===== src/rtl/m68k_bus_pkg.sv =====
// Shared types and helpers for the 68000-to-SDRAM bus bridge.
package m68k_bus_pkg;

    typedef enum logic [2:0] {
        IDLE,
        RD,
        WR,
        RMW_RD,
        RMW_WR,
        ACK,
        BERR
    } bridge_state_t;

    localparam int TMO_W = 8;

    // Replace only the byte lanes whose (active-low) strobe was asserted.
    function automatic logic [15:0] merge_lane(
        input logic [15:0] old_word,
        input logic [15:0] new_word,
        input logic        uds_n,
        input logic        lds_n
    );
        logic [15:0] merged;
        merged = old_word;
        if (!uds_n) merged[15:8] = new_word[15:8];
        if (!lds_n) merged[7:0]  = new_word[7:0];
        return merged;
    endfunction

endpackage


===== src/rtl/bit_sync.sv =====
// Multi-flop synchroniser for one asynchronous strobe; resets to the negated (high) level.
module bit_sync #(
    parameter int STAGES = 2
) (
    input  logic clk,
    input  logic rst,
    input  logic d_i,
    output logic q_o
);

    logic [STAGES-1:0] sync_q;

    // NOTE: non-blocking assignments make each stage capture its neighbour's pre-edge value.
    always_ff @(posedge clk or posedge rst) begin
        if (rst) begin
            sync_q <= '1;
        end else begin
            sync_q <= {sync_q[STAGES-2:0], d_i};
        end
    end

    assign q_o = sync_q[STAGES-1];

endmodule


===== src/rtl/m68k_sdram_bridge.sv =====
// Turns asynchronous 68000 bus cycles into single-word SDRAM requests, with
// read-modify-write for byte writes, DTACK/BERR generation and a request timeout.
module m68k_sdram_bridge
    import m68k_bus_pkg::*;
#(
    parameter logic [25:0] SDRAM_BASE  = 26'h0,
    parameter int          SYNC_STAGES = 2,
    parameter int          TIMEOUT     = 255
) (
    input  logic        ext_clk,
    input  logic        rst,
    input  logic        cpu_sel,
    input  logic        cpu_as_n,
    input  logic        cpu_uds_n,
    input  logic        cpu_lds_n,
    input  logic        cpu_rw,
    input  logic [22:0] cpu_addr,
    input  logic [15:0] cpu_data_in,
    output logic [15:0] cpu_data_out,
    output logic        cpu_data_oe,
    output logic        cpu_dtack_n,
    output logic        cpu_berr_n,
    output logic        mem_enable,
    output logic        mem_write,
    output logic [25:0] mem_addr,
    output logic [15:0] mem_wdata,
    input  logic [15:0] mem_rdata,
    input  logic        mem_ready
);

    logic as_s;
    logic uds_s;
    logic lds_s;

    bit_sync #(.STAGES(SYNC_STAGES)) u_sync_as  (.clk(ext_clk), .rst(rst), .d_i(cpu_as_n),  .q_o(as_s));
    bit_sync #(.STAGES(SYNC_STAGES)) u_sync_uds (.clk(ext_clk), .rst(rst), .d_i(cpu_uds_n), .q_o(uds_s));
    bit_sync #(.STAGES(SYNC_STAGES)) u_sync_lds (.clk(ext_clk), .rst(rst), .d_i(cpu_lds_n), .q_o(lds_s));

    bridge_state_t    state_q;
    logic             uds_n_q;
    logic             lds_n_q;
    logic [15:0]      data_q;
    logic [TMO_W-1:0] tmo_q;

    logic start;
    logic mem_done;
    logic timed_out;

    assign start     = !as_s && (!uds_s || !lds_s) && cpu_sel;
    assign mem_done  = mem_enable && mem_ready;
    assign timed_out = (tmo_q == TMO_W'(TIMEOUT - 1));

    always_ff @(posedge ext_clk or posedge rst) begin
        if (rst) begin
            state_q      <= IDLE;
            uds_n_q      <= 1'b1;
            lds_n_q      <= 1'b1;
            data_q       <= '0;
            tmo_q        <= '0;
            cpu_data_out <= '0;
            cpu_data_oe  <= 1'b0;
            cpu_dtack_n  <= 1'b1;
            cpu_berr_n   <= 1'b1;
            mem_enable   <= 1'b0;
            mem_write    <= 1'b0;
            mem_addr     <= '0;
            mem_wdata    <= '0;
        end else begin
            case (state_q)
                IDLE: begin
                    if (start) begin
                        uds_n_q    <= uds_s;
                        lds_n_q    <= lds_s;
                        data_q     <= cpu_data_in;
                        tmo_q      <= '0;
                        mem_enable <= 1'b1;
                        mem_addr   <= SDRAM_BASE + {3'b000, cpu_addr};
                        if (cpu_rw) begin
                            mem_write <= 1'b0;
                            state_q   <= RD;
                        end else if (!uds_s && !lds_s) begin
                            mem_write <= 1'b1;
                            mem_wdata <= cpu_data_in;
                            state_q   <= WR;
                        end else begin
                            mem_write <= 1'b0;
                            state_q   <= RMW_RD;
                        end
                    end
                end

                RD, WR, RMW_RD, RMW_WR: begin
                    if (mem_done) begin
                        mem_enable <= 1'b0;
                        // A CPU that has dropped AS is gone: finish the access silently.
                        if (as_s) begin
                            state_q <= IDLE;
                        end else if (state_q == RD) begin
                            cpu_data_out <= mem_rdata;
                            cpu_data_oe  <= 1'b1;
                            cpu_dtack_n  <= 1'b0;
                            state_q      <= ACK;
                        end else if (state_q == RMW_RD) begin
                            mem_write <= 1'b1;
                            mem_wdata <= merge_lane(mem_rdata, data_q, uds_n_q, lds_n_q);
                            state_q   <= RMW_WR;
                        end else begin
                            cpu_dtack_n <= 1'b0;
                            state_q     <= ACK;
                        end
                    end else if (timed_out) begin
                        mem_enable <= 1'b0;
                        cpu_berr_n <= as_s;
                        state_q    <= as_s ? IDLE : BERR;
                    end else begin
                        tmo_q <= tmo_q + 1'b1;
                        // Re-raises the request after the idle gap that separates RMW read and write.
                        mem_enable <= 1'b1;
                    end
                end

                ACK: begin
                    if (as_s) begin
                        cpu_dtack_n <= 1'b1;
                        cpu_data_oe <= 1'b0;
                        state_q     <= IDLE;
                    end
                end

                BERR: begin
                    if (as_s) begin
                        cpu_berr_n <= 1'b1;
                        state_q    <= IDLE;
                    end
                end

                default: state_q <= IDLE;
            endcase
        end
    end

endmodule


===== config.mk =====
export PLATFORM = ihp-sg13g2
export DESIGN_NAME = m68k_sdram_bridge
export DESIGN_NICKNAME = d
export VERILOG_FILES = /design/src/rtl/m68k_bus_pkg.sv /design/src/rtl/bit_sync.sv /design/src/rtl/m68k_sdram_bridge.sv
export SDC_FILE = /design/constraint.sdc
export NUM_CORES = 1
export LEC_CHECK = 0
export BUFFER_PORTS_ARGS = -buffer_cell sg13g2_buf_4
export CORE_MARGIN = 24
export CORE_UTILIZATION = 44
export CTS_BUF_LIST = sg13g2_buf_4 sg13g2_buf_8
export CTS_CLUSTER_SIZE = 8
export DETAILED_ROUTE_END_ITERATION = 7
export HOLD_SLACK_MARGIN = 0.1
export PLACE_DENSITY = 0.77
export RECOVER_POWER = 25
export SLEW_MARGIN = 20
export SYNTH_ARGS = -nofsm -noshare
export SYNTH_HDL_FRONTEND = slang
export SYNTH_HIERARCHICAL = 1
export SYNTH_SLANG_ARGS = --single-unit

===== constraint.sdc =====
create_clock -name ext_clk -period 5.5 [get_ports ext_clk]
set_input_delay 0.275 -clock ext_clk [delete_from_list [all_inputs] [get_ports ext_clk]]
set_output_delay 0.275 -clock ext_clk [all_outputs]
set_load 0.01 [all_outputs]

==> results of run 1 <==
report_power, final:
group | internal (mW) | switching [mW]
registers | 1.32 | 0.116
clock network | 0.220 | 0.161
logic | 0.422 | 0.332
synth_stat cells (all sizes together):
library cell | instances | area, sq um
dfrbpq | 95 | 4654
and4 | 3 | 43.55
nand2b | 5 | 50.80
and3 | 1 | 12.70
tielo | 1 | 7.258
o21ai | 12 | 108.9
buf | 24 | 248.6
a22oi | 3 | 32.55
a21o | 3 | 38.10
nor4 | 1 | 21.77
nand2 | 12 | 94.35
or2 | 1 | 9.072
inv | 22 | 136.1
and2 | 4 | 36.29
mux2 | 76 | 1379
a21oi | 44 | 404.6
nor2 | 24 | 177.8
nor2b | 18 | 166.9
a221oi | 2 | 29.03
nor3 | 7 | 70.76
nand4 | 3 | 32.66
xnor2 | 1 | 14.52
nand3 | 10 | 90.72
or3 | 2 | 25.40
path summary, 6_finish.rpt:
| kind | slack [ns] | from | cells after the start | end |
|---|---|---|---|---|
| worst min register to register | 0.20 | u_sync_lds/sync_q[0] | 0 | u_sync_lds/sync_q[1] |
| worst max register to register | 3.90 | state_q[1] | 6 | mem_addr[14] |
| worst max-delay path | 3.90 | state_q[1] | 6 | mem_addr[14] |
| worst min-delay path | 0.13 | cpu_addr[4] | 2 | mem_addr[4] |
| min in group asynchronous | 0.20 | rst | 2 | u_sync_as/sync_q[0] |
| max in group asynchronous | 4.27 | rst | 6 | mem_addr[1] |
layout make-up:
cell class	instances	share of cell area, %
clock buffers	17	3.846
clock inverters	1	0.05342
inverters	22	1.282
multi-input cells	232	27.87
flip-flops and latches	95	45.67
tie cells	3	0.2137
repair buffers	166	21.06
what timing repair did:
item / in CTS / in global routing
setup endpoints to repair: 0 / 0
hold endpoints to repair: 3 / 4
resized for setup: 0 / 0
hold buffers: 3 / 4
sequential cells by signal (all words and copies together) (netlist names), 2 cells and up:
register           count
cpu_data_out          16
mem_addr              23
state_q                3
mem_wdata             16
u_sync_lds/sync_q      2
tmo_q                  8
u_sync_uds/sync_q      2
data_q                16
u_sync_as/sync_q       2
metal layers:
| layer | wire length, microns | vias to the layer above | share of wire, % |
|---|---|---|---|
| Metal2 | 8167 | 1398 | 52 |
| Metal5 | 0 | - | 0 |
| Metal4 | 340 | 0 | 2.2 |
| Metal3 | 7140 | 65 | 46 |
| Metal1 | - | 1688 | - |
placed cells by master (no fill, tap or decap), types with 2 or more instances in the layout:
cell type	count
buf_1	38
and2_1	4
a21o_1	3
nor2_1	23
inv_1	17
mux2_1	76
dfrbpq_1	95
and4_1	3
a22oi_1	3
nand2b_1	4
nor2b_1	17
nor3_1	6
dlygate4sd2_1	3
tielo	3
a21oi_1	43
inv_2	6
a221oi_1	2
or3_1	2
buf_4	119
nand2_2	2
o21ai_1	12
nand4_1	3
buf_8	16
nand2_1	10
nand3_1	10
dlygate4sd3_1	7
kinds of logic (layout without fill, tap and decap cells):
kind of cell	Yosys count	in the layout	share of synthesized area [%]
AOI/OAI and AO/OA	64	64	7.776
xor gates and xnor gates	1	1	0.1841
buffers and inverters	46	206	4.878
DFF	95	95	59.02
muxes	76	76	17.49
other	1	3	0.09204
and+or+nand+nor	91	91	10.56
metrics by stage:
step / setup WS [ns] / util (%) / hold slack, ns / cell area [sq um] / power [mW]
2_1_floorplan: 3.479 / - / 0.1836 / 7900 / 1.848
3_3_place_gp: 3.898 / 56.51 / 0.1851 / 9691 / 2.196
3_5_place_dp: 3.846 / 56.51 / 0.1866 / 9691 / 2.210
4_1_cts: 3.918 / 59.11 / 0.1138 / 10140 / 2.599
5_1_grt: 3.728 / 59.42 / 0.1008 / 10190 / 2.713
6_report: 3.903 / 59.42 / 0.1331 / 10190 / 2.574
==> results_dict.tcl, run 1 <==
set metrics [dict create \
    antenna_found_initial 0 \
    postRouteAntennaNets 0 \
    finClkSkew_ns 0.005070 \
    antenna_cells 0 \
    postCtsSetupRepairBufs 0 \
    critical_path_arrival_ns 1.81 \
    rows 34 \
    cts_buffers 17 \
    endpoint_kind "flop" \
    core_sq_mm 0.01715 \
    max_slew_margin_pct 89.66 \
    crit_top_cell "buf_1" \
    synth.avg_cell_area_sq_um 21.08 \
    rsz0062_at_grt "false" \
    die_y_microns 181.9 \
    post-route-drc-count 0 \
    path_class "flop to flop" \
    outcome "complete, but fails checks" \
    root_buffer "buf_4" \
    fin_nets 600 \
    synth_cell_types 34 \
    ios 126 \
    min_period_over_period_pct 29.04 \
    cap_viol_max_count 0 \
    leakagePower_nw 514.9 \
    htreeDepth 4 \
    clock_sinks 95 \
    dr.pass1.iters 4 \
    finalHoldViolations 0 \
    insertion_delay_ns 0.33 \
    crit_chain "nor3_2 -> nand3_1 -> buf_1 -> buf_1 -> buf_1 -> mux2_1" \
    fill_cells 870 \
    die_x_microns 181.9 \
    final_max_slew_viol_count 0 \
    grt_pass1_wl_microns 24110 \
    violations "fanout limit" \
    vias 3151 \
    cp_slowest_cell "nand3_1" \
    yosysWarnings 6 \
    worstPathRequired_ns 5.71 \
    cts_tree "done" \
    max_stage_delay_ns 0.26 \
    clk_pin_slew_ns 0.03 \
    p_per_area_mw_per_mm2 252.6 \
    grt_max_degree 17 \
    drive_gt1_share_pct 27.80 \
    clock.fmax_ghz 0.6261 \
    critPathTopFamily "buffers and inverters" \
    start_kind "flop" \
    stdcell_count 536 \
    cp_num_buf_inv 3 \
    metal2_usage_pct 15.86 \
    seq_area_sq_mm 0.004654 \
    viasPerCell 5.879 \
    path_max_fanout 8 \
    grt_use_total_pct 6.488 \
    place_inst 511 \
    synth_seq_cells 95 \
    worst_slew_pin_slew_ns 0.2593 \
    portBuffers 122 \
    die_area_sq_mm 0.03308 \
    tns_ns 0 \
    grt.overflow.total 0 \
    hpwl_microns 12920 \
    place_congestion 0.5453 \
    top_usage_layer "Metal2" \
    multiInputGateArea_sq_mm 0.002840 \
    area_growth_syn_to_layout_pct 29.22 \
    grtUsagemetal4_pct 0 \
    clockBufferDepth 2 \
    wl_per_cell_microns 29.19 \
    drv_fanout 1 \
    metal3_usage_pct 10.65 \
    netlist_instances 374 \
    grt_pass1_vias 3410 \
    syn_area_sq_mm 0.007885 \
    taps 0 \
    start_util_pct 45.98 \
    hp-class "input pin to flop" \
    yosysSeqAreaShare_pct 59.02 \
    min_period_ns 1.597 \
    finalSetupViolCount 0 \
    drt_iter0_markers 149 \
    totalWireLength_microns 15650 \
    vdd_drop_max_v 0.001717 \
]
No activity file was read; power rests on OpenSTA's default activity.
==> inputs of run 2 (changes only) <==
==> constraint.sdc (replaced) <==
create_clock -name ext_clk -period 1.51 [get_ports ext_clk]
set_input_delay 0.0755 -clock ext_clk [delete_from_list [all_inputs] [get_ports ext_clk]]
set_output_delay 0.0755 -clock ext_clk [all_outputs]
set_load 0.01 [all_outputs]
==> run 2 against run 1 <==
Against the previous run: the flow still finishes with violations (fanout limit); count of clock-buffer cells in the layout did not move; power rose to 3.7 times the previous value; clock skew is 0.0011 ns lower; via count increased by 10%; critical path type unchanged; combinational power rose to 3.7 times the previous value; hold slack better by 0.042 ns; cell area increased by 8.3%; sequential power grew to 3.6 times the previous value; cell count grew 11%; fmax increased by 23%; die area unchanged; routed wire length increased by 12%; critical endpoint is now mem_wdata[1].
==> results_dict.tcl, run 2 (synthesis gave the netlist of run 1 again) <==
set metrics [dict create \
    outcome "complete, but fails checks" \
    violations "fanout limit" \
    top_usage_layer "Metal2" \
    regMostFlops "mem_addr" \
    die_x_microns 181.9 \
    drt_iter0_markers 234 \
    hold_end "tmo_q[4]" \
    root_buffer "buf_4" \
    post-route-drc-count 0 \
    reg2reg_to "mem_wdata[1]" \
    die_y_microns 181.9 \
    taps 0 \
    drive_gt1_share_pct 21.81 \
    htreeDepth 4 \
    stdcell_count 596 \
    critical_path_arrival_ns 1.52 \
    cts_buffers 17 \
    drv_fanout 1 \
    cts_tree "done" \
    totalWireLength_microns 17560 \
    fill_cells 805 \
    fin_nets 660 \
    min_path_cells 5 \
    place_inst 517 \
    rsz0062_at_grt "false" \
    metal2_usage_pct 18.71 \
    endpoint_kind "flop" \
    grt.overflow.total 0 \
    viasPerCell 5.832 \
    finalSetupViolCount 0 \
    fin_ws_ns 0.2071 \
    max_slew_margin_pct 85.23 \
    start_kind "flop" \
    cts_resized 0 \
    vdd_drop_max_v 0.006928 \
    finClkSkew_ns 0.003996 \
    clock_sinks 95 \
    min_from "cpu_sel" \
    largest_reg_flops 23 \
    final_area_sq_mm 0.01104 \
    ios 126 \
    finalHoldViolations 0 \
    vias 3476 \
    r2r_slack_ns 0.21 \
    start_util_pct 45.98 \
    area_growth_syn_to_layout_pct 39.95 \
    grt_max_degree 17 \
    grt_use_total_pct 7.227 \
    tns_ns 0 \
    insertion_delay_ns 0.33 \
    antenna_cells 0 \
    rows 34 \
    metal3_usage_pct 11.05 \
    pre_cts_slack_ns 0.2190 \
    antenna_found_initial 0 \
    place_congestion 0.5445 \
    final_max_slew_viol_count 0 \
    reg2reg_depth 6 \
    power_mw 9.411 \
    postCtsSetupRepairBufs 0 \
    grt_pass1_vias 3741 \
    grtUsagemetal4_pct 0 \
    rr_startpoint "mem_enable" \
    dpl-instance-area_sq_mm 0.009783 \
    final_common_cell "dfrbpq_1" \
    clock.fmax_ghz 0.7675 \
    portBuffers 122 \
    dr.pass1.iters 4 \
    leakagePower_nw 482.5 \
    core_sq_mm 0.01715 \
    die_area_sq_mm 0.03308 \
    grt_pass1_wl_microns 27000 \
    final_cell_mix "95 x dfrbpq_1, 92 x buf_4, 76 x mux2_1" \
    clk_pin_slew_ns 0.03 \
    hp-class "input pin to flop" \
    min_period_over_period_pct 86.28 \
    p_per_area_mw_per_mm2 852.8 \
    hpwl_microns 13370 \
    postRouteAntennaNets 0 \
    worst_slew_pin_slew_ns 0.3703 \
    worstPathRequired_ns 1.72 \
    wl_per_cell_microns 29.46 \
    clockBufferDepth 2 \
    path_max_fanout 5 \
    min_period_ns 1.303 \
    path_class "flop to flop" \
    cap_viol_max_count 0 \
]
==> run 2: cell types whose count changed in the layout (fill, tap and decap cells not counted) <==
cell | before | now
dlygate4sd2_1 | 3 | 13
buf_1 | 38 | 53
buf_8 | 16 | 18
buf_2 | 0 | 6
dlygate4sd3_1 | 7 | 61
buf_4 | 119 | 92
==> run 2: critical path: stages (launching register included) <==
cell and delay, ns:
dfrbpq_1 0.23, nand2_2 0.14, nor2_2 0.10, nand3_1 0.15, a21oi_2 0.17, buf_1 0.19, mux2_1 0.19
==> run 2: layout make-up <==
type                       count  area [sq um]  share of cell area (%)
clock buffer                  17         391.9                   3.551
clock inverter                 1         5.443                 0.04933
inverter                      22         130.6                   1.184
multi-input combinational    232          2840                   25.73
sequential                    95          4654                   42.17
tie                            3         21.77                  0.1973
timing repair buffer         226          2992                   27.11
==> run 2: what timing repair did <==
action,in CTS,in global routing
hold buffers,61,0
endpoints found under the setup margin,0,0
hold endpoints to repair,88,0
==> run 2: stage by stage <==
stage / util [%] / hold WS [ns]
2_1_floorplan: - / 0.1233
3_3_place_gp: 57.05 / 0.1845
3_5_place_dp: 57.05 / 0.1855
4_1_cts: 65.17 / 0.1659
5_1_grt: 64.35 / 0.1764
6_report: 64.35 / 0.1747
==> run 2: how the worst max path moves through the flow <==
stage                           from  slack [ns]  depth (start not counted)                to
after floorplan           mem_enable        0.39                          4  cpu_data_out[10]
after global placement    mem_enable        0.28                          6      mem_wdata[1]
after global routing      mem_enable        0.11                          6     mem_wdata[10]
after CTS                 mem_enable        0.21                          6      mem_wdata[1]
after detailed placement  mem_enable        0.22                          6      mem_wdata[1]
final                     mem_enable        0.21                          6      mem_wdata[1]
==> run 2: metal layers <==
layer | vias to the layer above | routed length, microns
Metal5 | - | 0
Metal1 | 1805 | -
Metal3 | 64 | 7536
Metal4 | 0 | 425
Metal2 | 1607 | 9599
==> run 2: where the power goes <==
part           total (mW)  internal (mW)  switching (mW)
clock                1.40          0.800           0.599
sequential           5.25           4.82           0.438
combinational        2.76           1.50            1.26
